$ cat src/rtl/victim_control_pkg.sv
// rtl/victim_control_pkg.sv - shared victim buffer types, sizes and select helper
package lc3b_types;
   localparam int VICTIM_ENTRIES = 16;

   typedef logic [3:0]  lc3b_victim_idx;
   typedef logic [4:0]  lc3b_victim_sel;
   typedef logic [11:0] lc3b_victim_tag;

   // Datapath muxes reserve select 0 for pass-through, so entry k is k+1.
   function automatic lc3b_victim_sel victim_sel(input lc3b_victim_idx i);
      return {1'b0, i} + 5'd1;
   endfunction
endpackage

$ cat src/rtl/victim_control_if.sv
// rtl/victim_control_if.sv - L2, pmem and victim datapath signals seen by the controller
interface victim_control_if;
   import lc3b_types::*;

   logic           mem_read;
   logic           mem_write;
   logic           mem_dirty;
   logic [15:0]    mem_address;
   logic           mem_resp;

   logic           pmem_read;
   logic           pmem_write;
   logic           pmem_resp;

   lc3b_victim_tag tag_data_line [VICTIM_ENTRIES];
   logic [15:0]    valid_out;
   logic [15:0]    dirty_out;

   lc3b_victim_sel mem_rdata_mux_sel;
   lc3b_victim_sel pmem_address_mux_sel;
   lc3b_victim_sel pmem_wdata_mux_sel;
   logic           write;
   lc3b_victim_idx idx;
   logic           valid_in;
   logic           dirty_in;

   modport ctrl (
      input  mem_read, mem_write, mem_dirty, mem_address, pmem_resp,
      input  tag_data_line, valid_out, dirty_out,
      output mem_resp, pmem_read, pmem_write,
      output mem_rdata_mux_sel, pmem_address_mux_sel, pmem_wdata_mux_sel,
      output write, idx, valid_in, dirty_in
   );

   modport env (
      output mem_read, mem_write, mem_dirty, mem_address, pmem_resp,
      output tag_data_line, valid_out, dirty_out,
      input  mem_resp, pmem_read, pmem_write,
      input  mem_rdata_mux_sel, pmem_address_mux_sel, pmem_wdata_mux_sel,
      input  write, idx, valid_in, dirty_in
   );
endinterface

$ cat src/rtl/victim_control_tag_match.sv
// rtl/victim_control_tag_match.sv - 16-way tag compare with lowest-index hit and free encoders
module victim_tag_match
   import lc3b_types::*;
(
   input  lc3b_victim_tag             tag_data_line [VICTIM_ENTRIES],
   input  logic [VICTIM_ENTRIES-1:0]  valid_out,
   input  lc3b_victim_tag             tag,
   output logic [VICTIM_ENTRIES-1:0]  hit,
   output lc3b_victim_idx             hit_idx,
   output logic                       any_free,
   output lc3b_victim_idx             free_idx
);
   always_comb begin
      hit      = '0;
      hit_idx  = '0;
      free_idx = '0;
      for (int k = 0; k < VICTIM_ENTRIES; k++) begin
         hit[k] = valid_out[k] && (tag_data_line[k] == tag);
      end
      // Walking downward leaves the lowest matching index as the final value.
      for (int k = VICTIM_ENTRIES - 1; k >= 0; k--) begin
         if (hit[k]) begin
            hit_idx = lc3b_victim_idx'(k);
         end
         if (!valid_out[k]) begin
            free_idx = lc3b_victim_idx'(k);
         end
      end
   end

   assign any_free = ~&valid_out;
endmodule

$ cat src/rtl/victim_control.sv
// rtl/victim_control.sv - victim buffer sequencer: init sweep, lookup, replacement, writeback
// Optional perf counters are built when VICTIM_PERF_EN is defined.
module victim_control
   import lc3b_types::*;
#(
   parameter int ENTRIES = VICTIM_ENTRIES
)
(
   input  logic            clk,
   input  logic            reset_n,
   victim_control_if.ctrl  bus
`ifdef VICTIM_PERF_EN
   ,
   output logic [15:0]     perf_hits,
   output logic [15:0]     perf_misses,
   output logic [15:0]     perf_writebacks
`endif
);
   typedef enum logic [2:0] {
      INIT, IDLE, RD_HIT, RD_MISS, EVICT_WB, INSERT
   } state_t;

   localparam lc3b_victim_idx LAST = lc3b_victim_idx'(ENTRIES - 1);

   state_t                    state;
   lc3b_victim_idx            target;
   lc3b_victim_idx            fifo_ptr;
   logic                      used_fifo;
   logic                      mem_resp_q;

   logic [VICTIM_ENTRIES-1:0] hit;
   lc3b_victim_idx            hit_idx;
   logic                      any_free;
   lc3b_victim_idx            free_idx;

   lc3b_victim_idx            wr_target;
   logic                      wr_fifo;
   logic                      wr_evict;
   logic                      wr_dirty;
   logic                      unused_addr;

   assign unused_addr = ^bus.mem_address[3:0];

   victim_tag_match u_tag_match (
      .tag_data_line (bus.tag_data_line),
      .valid_out     (bus.valid_out),
      .tag           (bus.mem_address[15:4]),
      .hit           (hit),
      .hit_idx       (hit_idx),
      .any_free      (any_free),
      .free_idx      (free_idx)
   );

   always_comb begin
      wr_target = fifo_ptr;
      wr_fifo   = 1'b0;
      wr_dirty  = bus.mem_dirty;
      if (|hit) begin
         wr_target = hit_idx;
         wr_dirty  = bus.mem_dirty | bus.dirty_out[hit_idx];
      end else if (any_free) begin
         wr_target = free_idx;
      end else begin
         wr_fifo = 1'b1;
      end
      wr_evict = wr_fifo && bus.dirty_out[fifo_ptr];
   end

   // Read-miss completion is forwarded combinationally so L2 sees it with pmem_resp.
   assign bus.mem_resp = mem_resp_q | (state == RD_MISS && bus.pmem_resp && reset_n);

   always_ff @(posedge clk) begin
      if (!reset_n) begin
         state                    <= INIT;
         target                   <= '0;
         fifo_ptr                 <= '0;
         used_fifo                <= 1'b0;
         mem_resp_q               <= 1'b0;
         bus.pmem_read            <= 1'b0;
         bus.pmem_write           <= 1'b0;
         bus.mem_rdata_mux_sel    <= '0;
         bus.pmem_address_mux_sel <= '0;
         bus.pmem_wdata_mux_sel   <= '0;
         bus.write                <= 1'b1;
         bus.idx                  <= '0;
         bus.valid_in             <= 1'b0;
         bus.dirty_in             <= 1'b0;
      end else begin
         mem_resp_q <= 1'b0;
         case (state)
            INIT: begin
               if (bus.idx == LAST) begin
                  bus.write <= 1'b0;
                  bus.idx   <= '0;
                  state     <= IDLE;
               end else begin
                  bus.idx <= bus.idx + 4'd1;
               end
            end

            IDLE: begin
               if (bus.mem_write) begin
                  target    <= wr_target;
                  used_fifo <= wr_fifo;
                  if (wr_evict) begin
                     bus.pmem_write           <= 1'b1;
                     bus.pmem_address_mux_sel <= victim_sel(wr_target);
                     bus.pmem_wdata_mux_sel   <= victim_sel(wr_target);
                     state                    <= EVICT_WB;
                  end else begin
                     bus.write    <= 1'b1;
                     bus.idx      <= wr_target;
                     bus.valid_in <= 1'b1;
                     bus.dirty_in <= wr_dirty;
                     mem_resp_q   <= 1'b1;
                     state        <= INSERT;
                  end
               end else if (bus.mem_read) begin
                  if (|hit) begin
                     bus.mem_rdata_mux_sel <= victim_sel(hit_idx);
                     mem_resp_q            <= 1'b1;
                     state                 <= RD_HIT;
                  end else begin
                     bus.pmem_read            <= 1'b1;
                     bus.pmem_address_mux_sel <= '0;
                     bus.mem_rdata_mux_sel    <= '0;
                     state                    <= RD_MISS;
                  end
               end
            end

            RD_HIT: begin
               bus.mem_rdata_mux_sel <= '0;
               state                 <= IDLE;
            end

            RD_MISS: begin
               if (bus.pmem_resp) begin
                  bus.pmem_read <= 1'b0;
                  state         <= IDLE;
               end
            end

            EVICT_WB: begin
               if (bus.pmem_resp) begin
                  bus.pmem_write           <= 1'b0;
                  bus.pmem_address_mux_sel <= '0;
                  bus.pmem_wdata_mux_sel   <= '0;
                  bus.write                <= 1'b1;
                  bus.idx                  <= target;
                  bus.valid_in             <= 1'b1;
                  bus.dirty_in             <= bus.mem_dirty;
                  mem_resp_q               <= 1'b1;
                  state                    <= INSERT;
               end
            end

            INSERT: begin
               bus.write    <= 1'b0;
               bus.idx      <= '0;
               bus.valid_in <= 1'b0;
               bus.dirty_in <= 1'b0;
               used_fifo    <= 1'b0;
               if (used_fifo) begin
                  fifo_ptr <= fifo_ptr + 4'd1;
               end
               state <= IDLE;
            end

            default: state <= IDLE;
         endcase
      end
   end

`ifdef VICTIM_PERF_EN
   always_ff @(posedge clk) begin
      if (!reset_n) begin
         perf_hits       <= '0;
         perf_misses     <= '0;
         perf_writebacks <= '0;
      end else begin
         if (state == RD_HIT && perf_hits != 16'hFFFF) begin
            perf_hits <= perf_hits + 16'd1;
         end
         if (state == RD_MISS && bus.pmem_resp && perf_misses != 16'hFFFF) begin
            perf_misses <= perf_misses + 16'd1;
         end
         if (state == EVICT_WB && bus.pmem_resp && perf_writebacks != 16'hFFFF) begin
            perf_writebacks <= perf_writebacks + 16'd1;
         end
      end
   end
`endif
endmodule

$ cat src/flat_wrapper.sv
// flat-port wrapper written by rule: the top's interface ports become plain ports
module victim_control_flat import lc3b_types::*;
#(
   parameter int ENTRIES = VICTIM_ENTRIES
)
  (clk, reset_n, bus_mem_read, bus_mem_write, bus_mem_dirty, bus_mem_address, bus_pmem_resp, bus_tag_data_line, bus_valid_out, bus_dirty_out, bus_mem_resp, bus_pmem_read, bus_pmem_write, bus_mem_rdata_mux_sel, bus_pmem_address_mux_sel, bus_pmem_wdata_mux_sel, bus_write, bus_idx, bus_valid_in, bus_dirty_in);
  victim_control_if bus_i ();
  input  logic clk;
  input  logic reset_n;
  input wire logic [$bits(bus_i.mem_read)-1:0] bus_mem_read;
  input wire logic [$bits(bus_i.mem_write)-1:0] bus_mem_write;
  input wire logic [$bits(bus_i.mem_dirty)-1:0] bus_mem_dirty;
  input wire logic [$bits(bus_i.mem_address)-1:0] bus_mem_address;
  input wire logic [$bits(bus_i.pmem_resp)-1:0] bus_pmem_resp;
  input wire logic [$bits(bus_i.tag_data_line)-1:0] bus_tag_data_line;
  input wire logic [$bits(bus_i.valid_out)-1:0] bus_valid_out;
  input wire logic [$bits(bus_i.dirty_out)-1:0] bus_dirty_out;
  output wire logic [$bits(bus_i.mem_resp)-1:0] bus_mem_resp;
  output wire logic [$bits(bus_i.pmem_read)-1:0] bus_pmem_read;
  output wire logic [$bits(bus_i.pmem_write)-1:0] bus_pmem_write;
  output wire logic [$bits(bus_i.mem_rdata_mux_sel)-1:0] bus_mem_rdata_mux_sel;
  output wire logic [$bits(bus_i.pmem_address_mux_sel)-1:0] bus_pmem_address_mux_sel;
  output wire logic [$bits(bus_i.pmem_wdata_mux_sel)-1:0] bus_pmem_wdata_mux_sel;
  output wire logic [$bits(bus_i.write)-1:0] bus_write;
  output wire logic [$bits(bus_i.idx)-1:0] bus_idx;
  output wire logic [$bits(bus_i.valid_in)-1:0] bus_valid_in;
  output wire logic [$bits(bus_i.dirty_in)-1:0] bus_dirty_in;
  assign bus_i.mem_read = bus_mem_read;
  assign bus_i.mem_write = bus_mem_write;
  assign bus_i.mem_dirty = bus_mem_dirty;
  assign bus_i.mem_address = bus_mem_address;
  assign bus_i.pmem_resp = bus_pmem_resp;
  assign bus_i.tag_data_line = {>>{bus_tag_data_line}};
  assign bus_i.valid_out = bus_valid_out;
  assign bus_i.dirty_out = bus_dirty_out;
  assign bus_mem_resp = bus_i.mem_resp;
  assign bus_pmem_read = bus_i.pmem_read;
  assign bus_pmem_write = bus_i.pmem_write;
  assign bus_mem_rdata_mux_sel = bus_i.mem_rdata_mux_sel;
  assign bus_pmem_address_mux_sel = bus_i.pmem_address_mux_sel;
  assign bus_pmem_wdata_mux_sel = bus_i.pmem_wdata_mux_sel;
  assign bus_write = bus_i.write;
  assign bus_idx = bus_i.idx;
  assign bus_valid_in = bus_i.valid_in;
  assign bus_dirty_in = bus_i.dirty_in;
  victim_control #(.ENTRIES(ENTRIES)) u_core (.clk(clk), .reset_n(reset_n), .bus(bus_i));
endmodule
$ cat config.mk
export PLATFORM = ihp-sg13g2
export DESIGN_NAME = victim_control_flat
export DESIGN_NICKNAME = d
export VERILOG_FILES = /design/src/rtl/victim_control_pkg.sv /design/src/rtl/victim_control_if.sv /design/src/rtl/victim_control_tag_match.sv /design/src/rtl/victim_control.sv /design/src/flat_wrapper.sv
export SDC_FILE = /design/constraint.sdc
export NUM_CORES = 1
export LEC_CHECK = 0
export BUFFER_PORTS_ARGS = -buffer_cell sg13g2_buf_1
export CAP_MARGIN = 20
export CORE_UTILIZATION = 45
export DETAILED_ROUTE_END_ITERATION = 16
export GPL_TIMING_DRIVEN = 0
export PLACE_DENSITY_LB_ADDON = 0.1
export SYNTH_ARGS = -nofsm -noshare
export SYNTH_HDL_FRONTEND = slang
export SYNTH_SLANG_ARGS = --single-unit
$ cat constraint.sdc
create_clock -name clk -period 3.95 [get_ports clk]
set_input_delay 1.185 -clock clk [delete_from_list [all_inputs] [get_ports clk]]
set_output_delay 1.185 -clock clk [all_outputs]
set_load 0.02 [all_outputs]
==> impl_metrics.tcl, run 1 <==
set metrics [dict create \
    wl_per_cell_um 29.5 \
    routed_via_density 5.82 \
    hold_path_depth 2 \
    io_buffers 253 \
    first_iter_violations 241 \
    die-area_mm2 0.0341 \
    finalNonFillerCells 1016 \
    metal4WireLength_um 1150 \
    vias 5909 \
    synth_top_area_cell "dfrbpq_1" \
    design_area_mm2 0.0126 \
    h-tree-depth 3 \
    num_antenna_cells 0 \
    critical_path_class "input port to flop" \
    clkTransAtPathRegs_ns 0.03 \
    drive_gt1_share_pct 6.79 \
    antenna_found_initial 0 \
    muxShareOfSynthArea_pct 2.97 \
    grt-ovfl-total 0 \
    drv_fanout 0 \
    dpl_cell_area_mm2 0.0124 \
    ctsResizeCount 0 \
    maxSlewHeadroom_pct 80.2 \
    min-delay-start "u_core.bus.pmem_address_mux_sel[3]" \
    synthSimpleGateAreaFrac_pct 27.2 \
    synthTopCellsByArea "dfrbpq_1 (18%), xnor2_1 (15%), xor2_1 (14%)" \
    synth_xor_area_share_pct 28.9 \
    numClockSinks 37 \
    synth-seq-cells 37 \
    r2r_cells 11 \
    hold_path.class "flop to flop" \
    status "finished clean" \
    cts_tree "built" \
    dr_wl_metal3_um 14100 \
    drc 0 \
    placedCellCount 1004 \
    dp_hpwl_um 26300 \
    setup_tns_ns 0 \
    vdd_drop_max_mv 1.63 \
    grt_max_degree 9 \
    initial_core_util_pct 45.8 \
    rsz0062_at_grt "false" \
    synth_comb_area_leader "XOR/XNOR gates" \
    fin_crit_ns 3.69 \
    top_layer "Metal4" \
    p_leak_uw 0.662 \
    grt_pass1_vias 6172 \
    taps 0 \
    routed_wl_um 30000 \
    syn_area_per_cell_um2 14.6 \
    row_count 39 \
    fillers 1272 \
    hold_viol_final 0 \
    endpoint_kind "flop" \
    layout.nets 1261 \
    track_usage_pct 11.7 \
    worstPathArrival_ns 3.73 \
    final-max-slew-violation-count 0 \
    root_buffer "buf_8" \
    timing.rr.end "u_core.bus.pmem_address_mux_sel[0]" \
    wl_metal2_um 14700 \
    cts_setup_buffers 0 \
    place_ws_ns 0.0840 \
    syn_area_mm2 0.0101 \
    yosysSeqAreaShare_pct 18.0 \
    fp.dieW_um 185 \
    dr.pass1.iters 5 \
    ys_warn_count 1 \
    clk_latency_ns 0.17 \
    cts_buffers 9 \
    cap_violations 0 \
    fp.dieH_um 185 \
    fin_skew_ns 0.00349 \
    reg2reg_slack_ns 1.96 \
    hold_buffers 0 \
    synth.distinct_cells 40 \
    grt_pass1_wl_um 44100 \
    worstMarginPinSlew_ns 0.497 \
    timing.fmax_mhz 271 \
    synth_top_area_share_pct 18.0 \
    setup_viol 0 \
    cts_buffer_depth 2 \
    whs_ns 0.289 \
    min_to "u_core.bus.pmem_address_mux_sel[3]" \
    place_congestion 0.612 \
    setup_ws_ns 0.256 \
    ant_nets 0 \
    fin_crit_sh_pct 93.5 \
    core-area_mm2 0.0220 \
    io_pins 271 \
    worstPathRequired_ns 3.99 \
    worstPathMaxFanout 8 \
    reg2reg_from "u_core.fifo_ptr[0]" \
    p_per_area_mw_per_mm2 112 \
    synth_compound_area_share_pct 9.63 \
    netlist_instances 691 \
    syn_to_final_growth_pct 24.8 \
    startpoint_type "input port" \
]
[sequential cells by signal, summed over array words and instances, names as in the netlist]
register,count
u_core.bus.idx,4
u_core.bus.mem_rdata_mux_sel,5
u_core.bus.pmem_wdata_mux_sel,5
u_core.target,4
u_core.bus.write,1
u_core.bus.pmem_write,1
u_core.bus.pmem_read,1
u_core.bus.dirty_in,1
u_core.mem_resp_q,1
u_core.fifo_ptr,4
u_core.state,3
u_core.used_fifo,1
u_core.bus.pmem_address_mux_sel,5
u_core.bus.valid_in,1
[placed cells by master, fill, tap and decap left out, drive strengths merged]
master	instances
buf	339
xnor2	106
xor2	95
nand2	55
nor2	45
a21oi	39
dfrbpq	37
tiehi	37
o21ai	36
nor4	34
nand4	32
nand3	23
and2	22
nor3	20
inv	15
nand2b	12
and4	9
or4	8
and3	7
a221oi	7
a22oi	7
a21o	7
or2	7
mux2	6
mux4	5
nor2b	4
nand3b	2
[cell type report]
type                       count  area, µm²  area share (%)
multi-input combinational    588       6930            55.1
timing repair buffer         277       2010            16.0
sequential                    37       1810            14.4
buffer                        53       1260            10.0
tie                           37        269            2.13
clock buffer                   9        212            1.69
inverter                      12       67.1           0.534
clock inverter                 3       16.3           0.130
[Yosys cell counts]
library cell / number
o21ai_1: 36
nand3b_1: 2
and4_1: 7
a21o_1: 6
and4_2: 2
a22oi_1: 7
or2_1: 3
dfrbpq_1: 37
a21oi_1: 35
nor3_2: 2
nor4_2: 10
nand2b_1: 12
inv_1: 11
nor2_1: 44
or4_1: 8
buf_8: 12
buf_2: 1
nor2b_1: 4
and3_1: 7
buf_16: 17
nand4_1: 32
inv_2: 1
buf_4: 4
and2_1: 22
xnor2_1: 106
nand2_1: 54
nand3_1: 23
or2_2: 4
a221oi_1: 7
nor3_1: 18
a21oi_2: 4
mux4_1: 5
tiehi: 1
buf_1: 19
mux2_1: 6
nand2_2: 1
a21o_2: 1
nor2_2: 1
xor2_1: 95
nor4_1: 24
[metrics by stage]
stage,power (µW),utilization (%)
after floorplan,961,-
after global placement,1120,55.3
after detailed placement,1130,56.1
after CTS,1410,57.2
after global routing,1480,57.2
final,1410,57.2
[how the worst max path moves through the flow]
stage | startpoint | slack (ns) | cells after the start | endpoint
2_1_floorplan | bus_mem_address[10] | 1.01 | 14 | u_core.bus.dirty_in
5_1_grt | bus_mem_address[8] | 0.03 | 16 | u_core.bus.pmem_address_mux_sel[3]
4_1_cts | bus_mem_address[8] | 0.23 | 16 | u_core.bus.pmem_wdata_mux_sel[3]
6_report | bus_mem_address[8] | 0.26 | 16 | u_core.bus.pmem_wdata_mux_sel[3]
3_3_place_gp | bus_mem_address[13] | 0.55 | 15 | u_core.bus.pmem_address_mux_sel[0]
3_5_place_dp | bus_mem_address[8] | 0.08 | 16 | u_core.bus.pmem_address_mux_sel[4]
[critical path, stage by stage]
cell	delay (ns)
buf_8	0.07
buf_8	0.08
buf_1	0.28
xnor2_1	0.16
nand4_1	0.16
nor4_2	0.34
o21ai_1	0.21
nor4_1	0.15
a21o_1	0.16
buf_8	0.08
buf_1	0.18
or2_2	0.14
buf_4	0.09
nand3_1	0.15
xor2_1	0.17
o21ai_1	0.11
[cells by family after synthesis]
kind of cell    Yosys count
other cells               1
compound gates           96
flops                    37
xor+xnor                201
simple gates            280
buf+inv                  65
mux                      11
[routing by layer]
metal   up-vias  global-route usage (%)
Metal2     2740                    27.6
Metal4        0                   0.395
Metal1     3032                       -
Metal3      137                    19.4
Metal5        -                       0
[report_power, final]
part	switching (µW)	internal, µW
sequential	13.1	567
combinational	298	252
clock	110	170
total	421	988
No activity file was read; power rests on OpenSTA's default activity.
==> run 2, diff against run 1 <==
--- a/config.mk
+++ b/config.mk
@@ -10,7 +10,7 @@
 export CORE_UTILIZATION = 45
 export DETAILED_ROUTE_END_ITERATION = 16
 export GPL_TIMING_DRIVEN = 0
-export PLACE_DENSITY_LB_ADDON = 0.1
+export PLACE_DENSITY = 0.77
 export SYNTH_ARGS = -nofsm -noshare
 export SYNTH_HDL_FRONTEND = slang
 export SYNTH_SLANG_ARGS = --single-unit
==> impl_metrics.tcl, run 2 (synthesized netlist as in run 1, its figures left out) <==
set metrics [dict create \
    taps 0 \
    timing.fmax_mhz 278 \
    drv_fanout 0 \
    final_cell_mix "buf_1 (296), xnor2_1 (106), xor2_1 (95)" \
    drc 0 \
    cts_setup_buffers 0 \
    min-delay-start "u_core.bus.pmem_address_mux_sel[3]" \
    clk_latency_ns 0.17 \
    cts_tree "built" \
    cts_buffer_depth 2 \
    syn_to_final_growth_pct 24.8 \
    startpoint_type "input port" \
    wl_per_cell_um 29.7 \
    worstPathRequired_ns 4.01 \
    use_metal2_pct 27.9 \
    track_usage_pct 11.8 \
    top_regs "u_core.bus.mem_rdata_mux_sel (5), u_core.bus.pmem_address_mux_sel (5), u_core.bus.pmem_wdata_mux_sel (5)" \
    metal3_usage_pct 19.8 \
    mostFrequentLayoutCell "buf_1" \
    initial_core_util_pct 45.8 \
    num_antenna_cells 0 \
    p_per_area_mw_per_mm2 112 \
    grt_use_metal4_pct 0.593 \
    grt_pass1_vias 6159 \
    worstPathMaxFanout 8 \
    grt_max_degree 9 \
    fin_skew_ns 0.00356 \
    drive_gt1_share_pct 6.79 \
    io_pins 271 \
    grt-ovfl-total 0 \
    first_iter_violations 334 \
    regArea_mm2 0.00181 \
    busiest_layer "Metal2" \
    vdd_drop_max_mv 2.51 \
    place_congestion 0.635 \
    antenna_found_initial 0 \
    endpoint_kind "flop" \
    timing.rr.end "u_core.bus.pmem_address_mux_sel[0]" \
    hold_path.class "flop to flop" \
    worstMarginPinSlew_ns 0.558 \
    row_count 39 \
    reg2reg_from "u_core.fifo_ptr[0]" \
    core-area_mm2 0.0220 \
    fillers 1280 \
    ant_nets 0 \
    h-tree-depth 3 \
    fin_crit_ns 3.60 \
    worstPathArrival_ns 3.66 \
    die-area_mm2 0.0341 \
    hold_buffers 0 \
    multi_input_area_mm2 0.00693 \
    fp.dieW_um 185 \
    r2r_cells 11 \
    hold_path_depth 2 \
    fp.dieH_um 185 \
    rsz0062_at_grt "false" \
    io_buffers 253 \
    dr.pass1.iters 5 \
    p_leak_uw 0.658 \
    ctsResizeCount 0 \
    reg2reg_slack_ns 1.97 \
    fin_crit_sh_pct 91.2 \
    critical_path_class "input port to flop" \
    layout.nets 1261 \
    min_to "u_core.bus.pmem_address_mux_sel[3]" \
    hold_viol_final 0 \
    grt_pass1_wl_um 44700 \
    final-max-slew-violation-count 0 \
    clkTransAtPathRegs_ns 0.03 \
    setup_tns_ns 0 \
    root_buffer "buf_8" \
    whs_ns 0.290 \
    vias 6047 \
    cap_violations 0 \
    maxSlewHeadroom_pct 77.7 \
    routed_wl_um 30200 \
    dp_hpwl_um 26400 \
    numClockSinks 37 \
    status "finished clean" \
    routed_via_density 5.95 \
    setup_viol 0 \
    cts_buffers 9 \
]
-- run 2: cell counts in the layout (fill, tap and decap cells not counted) --
No cell type changed its count.
-- run 2: worst max-delay path by stage --
stage	end	cells past startpoint	slack, ns	startpoint
after floorplan	u_core.bus.dirty_in	14	1.01	bus_mem_address[10]
after global placement	u_core.bus.pmem_wdata_mux_sel[3]	14	0.68	bus_mem_address[8]
after detailed placement	u_core.bus.pmem_wdata_mux_sel[3]	16	0.16	bus_mem_address[4]
after CTS	u_core.bus.pmem_wdata_mux_sel[3]	16	0.34	bus_mem_address[4]
after global routing	u_core.bus.pmem_wdata_mux_sel[4]	16	0.11	bus_mem_address[10]
final	u_core.bus.pmem_address_mux_sel[0]	17	0.35	bus_mem_address[12]
-- run 2: layer usage --
layer	up-vias	routed length [µm]
Metal1	3034	-
Metal2	2759	14000
Metal3	247	14300
Metal4	7	1830
Metal5	-	39
-- run 2: report_power, final --
group	internal [µW]	switching (µW)	total [µW]
combinational	252	301	554
sequential	567	13.6	580
clock	169	106	276
-- run 2: cell type report --
cell class | count | area share (%)
Timing Repair Buffer | 277 | 16.0
Sequential cell | 37 | 14.4
Multi-Input combinational cell | 588 | 55.1
Clock inverter | 3 | 0.130
Inverter | 12 | 0.534
Tie cell | 37 | 2.13
Clock buffer | 9 | 1.69
Buffer | 53 | 10.0
-- run 2: worst max-delay path: stages --
cell and delay (ns):
buf_8 0.07, buf_16 0.08, buf_1 0.27, xnor2_1 0.17, nand4_1 0.16, nor4_2 0.37
or4_1 0.19, nor4_1 0.08, buf_8 0.09, buf_1 0.15, nand3_1 0.07, buf_1 0.14
nor2_2 0.12, a221oi_1 0.13, buf_4 0.15, mux2_1 0.16, and2_1 0.07
-- run 2: per-stage QoR --
step / instances / area, µm² / setup slack, ns / total power (µW) / util (%)
after floorplan: 727 / 10300 / 1.01 / 961 / -
after global placement: 980 / 12200 / 0.679 / 1110 / 55.3
after detailed placement: 1004 / 12400 / 0.165 / 1130 / 56.1
after CTS: 1016 / 12600 / 0.342 / 1410 / 57.2
after global routing: 1016 / 12600 / 0.114 / 1490 / 57.2
final: 1016 / 12600 / 0.348 / 1410 / 57.2
==> run 3, diff against run 2 <==
--- a/config.mk
+++ b/config.mk
@@ -5,12 +5,13 @@
 export SDC_FILE = /design/constraint.sdc
 export NUM_CORES = 1
 export LEC_CHECK = 0
+export ABC_AREA = 1
 export BUFFER_PORTS_ARGS = -buffer_cell sg13g2_buf_1
 export CAP_MARGIN = 20
 export CORE_UTILIZATION = 45
 export DETAILED_ROUTE_END_ITERATION = 16
 export GPL_TIMING_DRIVEN = 0
-export PLACE_DENSITY = 0.77
+export PLACE_DENSITY = 0.71
 export SYNTH_ARGS = -nofsm -noshare
 export SYNTH_HDL_FRONTEND = slang
 export SYNTH_SLANG_ARGS = --single-unit
==> constraint.sdc (replaced) <==
create_clock -name clk -period 4.2 [get_ports clk]
set_input_delay 1.26 -clock clk [delete_from_list [all_inputs] [get_ports clk]]
set_output_delay 1.26 -clock clk [all_outputs]
set_load 0.02 [all_outputs]
==> impl_metrics.tcl, run 3 <==
set metrics [dict create \
    drv_fanout 0 \
    dp_hpwl_um 52000 \
    syn_area_mm2 0.0160 \
    first_iter_violations 1183 \
    setup_ws_ns 0.120 \
    cts_buffer_depth 2 \
    h-tree-depth 3 \
    hold_viol_final 0 \
    rsz0062_at_grt "false" \
    ant_nets 0 \
    critical_path_class "input port to flop" \
    yosysMostFrequentCell "nand2_1" \
    num_antenna_cells 0 \
    fp.dieH_um 224 \
    io_buffers 256 \
    setup_viol 0 \
    wl_per_cell_um 31.7 \
    utilization_pct 53.8 \
    place_ws_ns -0.100 \
    syn_area_per_cell_um2 10.4 \
    drc 0 \
    synthTopCellsByArea "nand2_1 (12%), dfrbpq_1 (11%), nor2_1 (8.2%)" \
    drive_gt1_share_pct 7.73 \
    root_buffer "buf_8" \
    syn_to_final_growth_pct 17.2 \
    hold_path_depth 2 \
    cts_tree "built" \
    fin_skew_ns 0.00266 \
    endpoint_kind "flop" \
    numClockSinks 37 \
    synth_ff_type "dfrbpq_1" \
    hold_buffers 0 \
    mostFrequentLayoutCell "buf_1" \
    synth_top_area_share_pct 12.0 \
    row_count 49 \
    ctsResizeCount 0 \
    grt_pass1_vias 11900 \
    worstPathArrival_ns 4.12 \
    clk_latency_ns 0.17 \
    maxSlewHeadroom_pct 84.3 \
    worstMarginPinSlew_ns 0.393 \
    vdd_drop_max_mv 7.06 \
    synth_common_cells "nand2_1 (265), inv_1 (228), nor2_1 (181)" \
    startpoint_type "input port" \
    p_leak_uw 1.06 \
    fin_crit_ns 4.08 \
    p_per_area_mw_per_mm2 87.7 \
    timing.fmax_mhz 245 \
    worstPathMaxFanout 8 \
    initial_core_util_pct 45.9 \
    cts_setup_buffers 0 \
    dr.pass1.iters 7 \
    fp.dieW_um 224 \
    synth_top_area_cell "nand2_1" \
    synth-seq-cells 37 \
    r2r_cells 13 \
    ys_warn_count 1 \
    final_cell_mix "buf_1 (317), nand2_1 (265), inv_1 (231)" \
    synth.distinct_cells 38 \
    taps 0 \
    core-area_mm2 0.0349 \
    io_pins 271 \
    grt_max_degree 9 \
    worstPathRequired_ns 4.24 \
    layout.nets 2147 \
    routed_via_density 6.52 \
    die-area_mm2 0.0500 \
    clkTransAtPathRegs_ns 0.03 \
    grt_pass1_wl_um 87300 \
    fin_crit_sh_pct 97.1 \
    place_congestion 0.613 \
    antenna_found_initial 0 \
    hold_path.class "flop to flop" \
    final-max-slew-violation-count 0 \
    netlist_instances 1543 \
    yosysSeqAreaShare_pct 11.3 \
    grt-ovfl-total 0 \
    cts_buffers 9 \
    top_regs "u_core.bus.mem_rdata_mux_sel (5), u_core.bus.pmem_address_mux_sel (5), u_core.bus.pmem_wdata_mux_sel (5)" \
    cap_violations 0 \
    status "finished clean" \
    routed_wl_um 60300 \
    vias 12400 \
    track_usage_pct 15.4 \
]
[run 3: cell types whose count changed after synthesis, moves of 43 or more]
cell     previous run  this run
nor2_1             44       181
nand2_1            54       265
xnor2_1           106        47
nand3_1            23        83
inv_1              11       228
o21ai_1            36        79
nand4_1            32       109
xor2_1             95        19
[run 3: kinds of logic (layout without fill, tap and decap cells)]
group | after synthesis | count (layout) | synth area share [%]
flops | 37 | 37 | 11.3
other cells | 1 | 37 | 0.0453
buf+inv | 306 | 629 | 18.5
simple gates | 917 | 917 | 50.4
compound gates | 216 | 216 | 13.7
xor+xnor | 66 | 66 | 5.98
[run 3: power breakdown]
group	internal, µW	switching [µW]
Clock	159	94.6
Combinational	299	507
Sequential	564	20.9
Total	1020	623
[run 3: cell type report]
type	count	area [µm²]
fill	2285	16100
multi-input combinational	1199	11200
inverter	244	1440
buffer	62	1520
sequential	37	1810
clock buffer	9	212
clock inverter	3	16.3
tie	37	269
timing repair buffer	311	2270
[run 3: path summary, 6_finish.rpt]
| path | startpoint | end | slack [ns] |
|---|---|---|---|
| worst max register to register | u_core.state[1] | u_core.bus.pmem_address_mux_sel[3] | 2.38 |
| worst max-delay path | bus_mem_address[10] | u_core.bus.dirty_in | 0.12 |
| worst min register to register | u_core.bus.pmem_write | u_core.bus.pmem_write | 0.30 |
| worst min-delay path | u_core.bus.pmem_write | u_core.bus.pmem_write | 0.30 |
[run 3: routing by layer]
layer / GRT usage, % / up-vias / wire (µm)
Metal1: - / 5851 / -
Metal4: 1.91 / 64 / 6380
Metal2: 35.0 / 5644 / 25300
Metal5: 0.0343 / - / 401
Metal3: 25.9 / 848 / 28100
[run 3: per-stage QoR]
step,power (µW),instance area [µm²],std cells,TNS [ns],hold slack (ns)
after floorplan,1100,16300,1579,0,0.293
after global placement,1340,18100,1835,0,0.292
after detailed placement,1370,18500,1890,-0.225,0.296
after CTS,1630,18800,1902,0,0.305
after global routing,1740,18800,1902,0,0.331
final,1650,18800,1902,0,0.301
[run 3: critical path: stages]
cell     delay, ns
buf_16        0.05
buf_2         0.21
inv_8         0.06
buf_16        0.08
buf_1         0.26
buf_8         0.16
buf_1         0.22
nand2_1       0.13
nand3_1       0.10
nor3_1        0.14
nand4_1       0.20
and4_1        0.22
o21ai_1       0.08
nand2_2       0.15
buf_4         0.12
buf_1         0.14
a21oi_1       0.12
nand3_1       0.09
nand3_1       0.05
nand2_1       0.06
nand2_1       0.04
nand2_1       0.07
nand2_1       0.04
a21oi_1       0.05
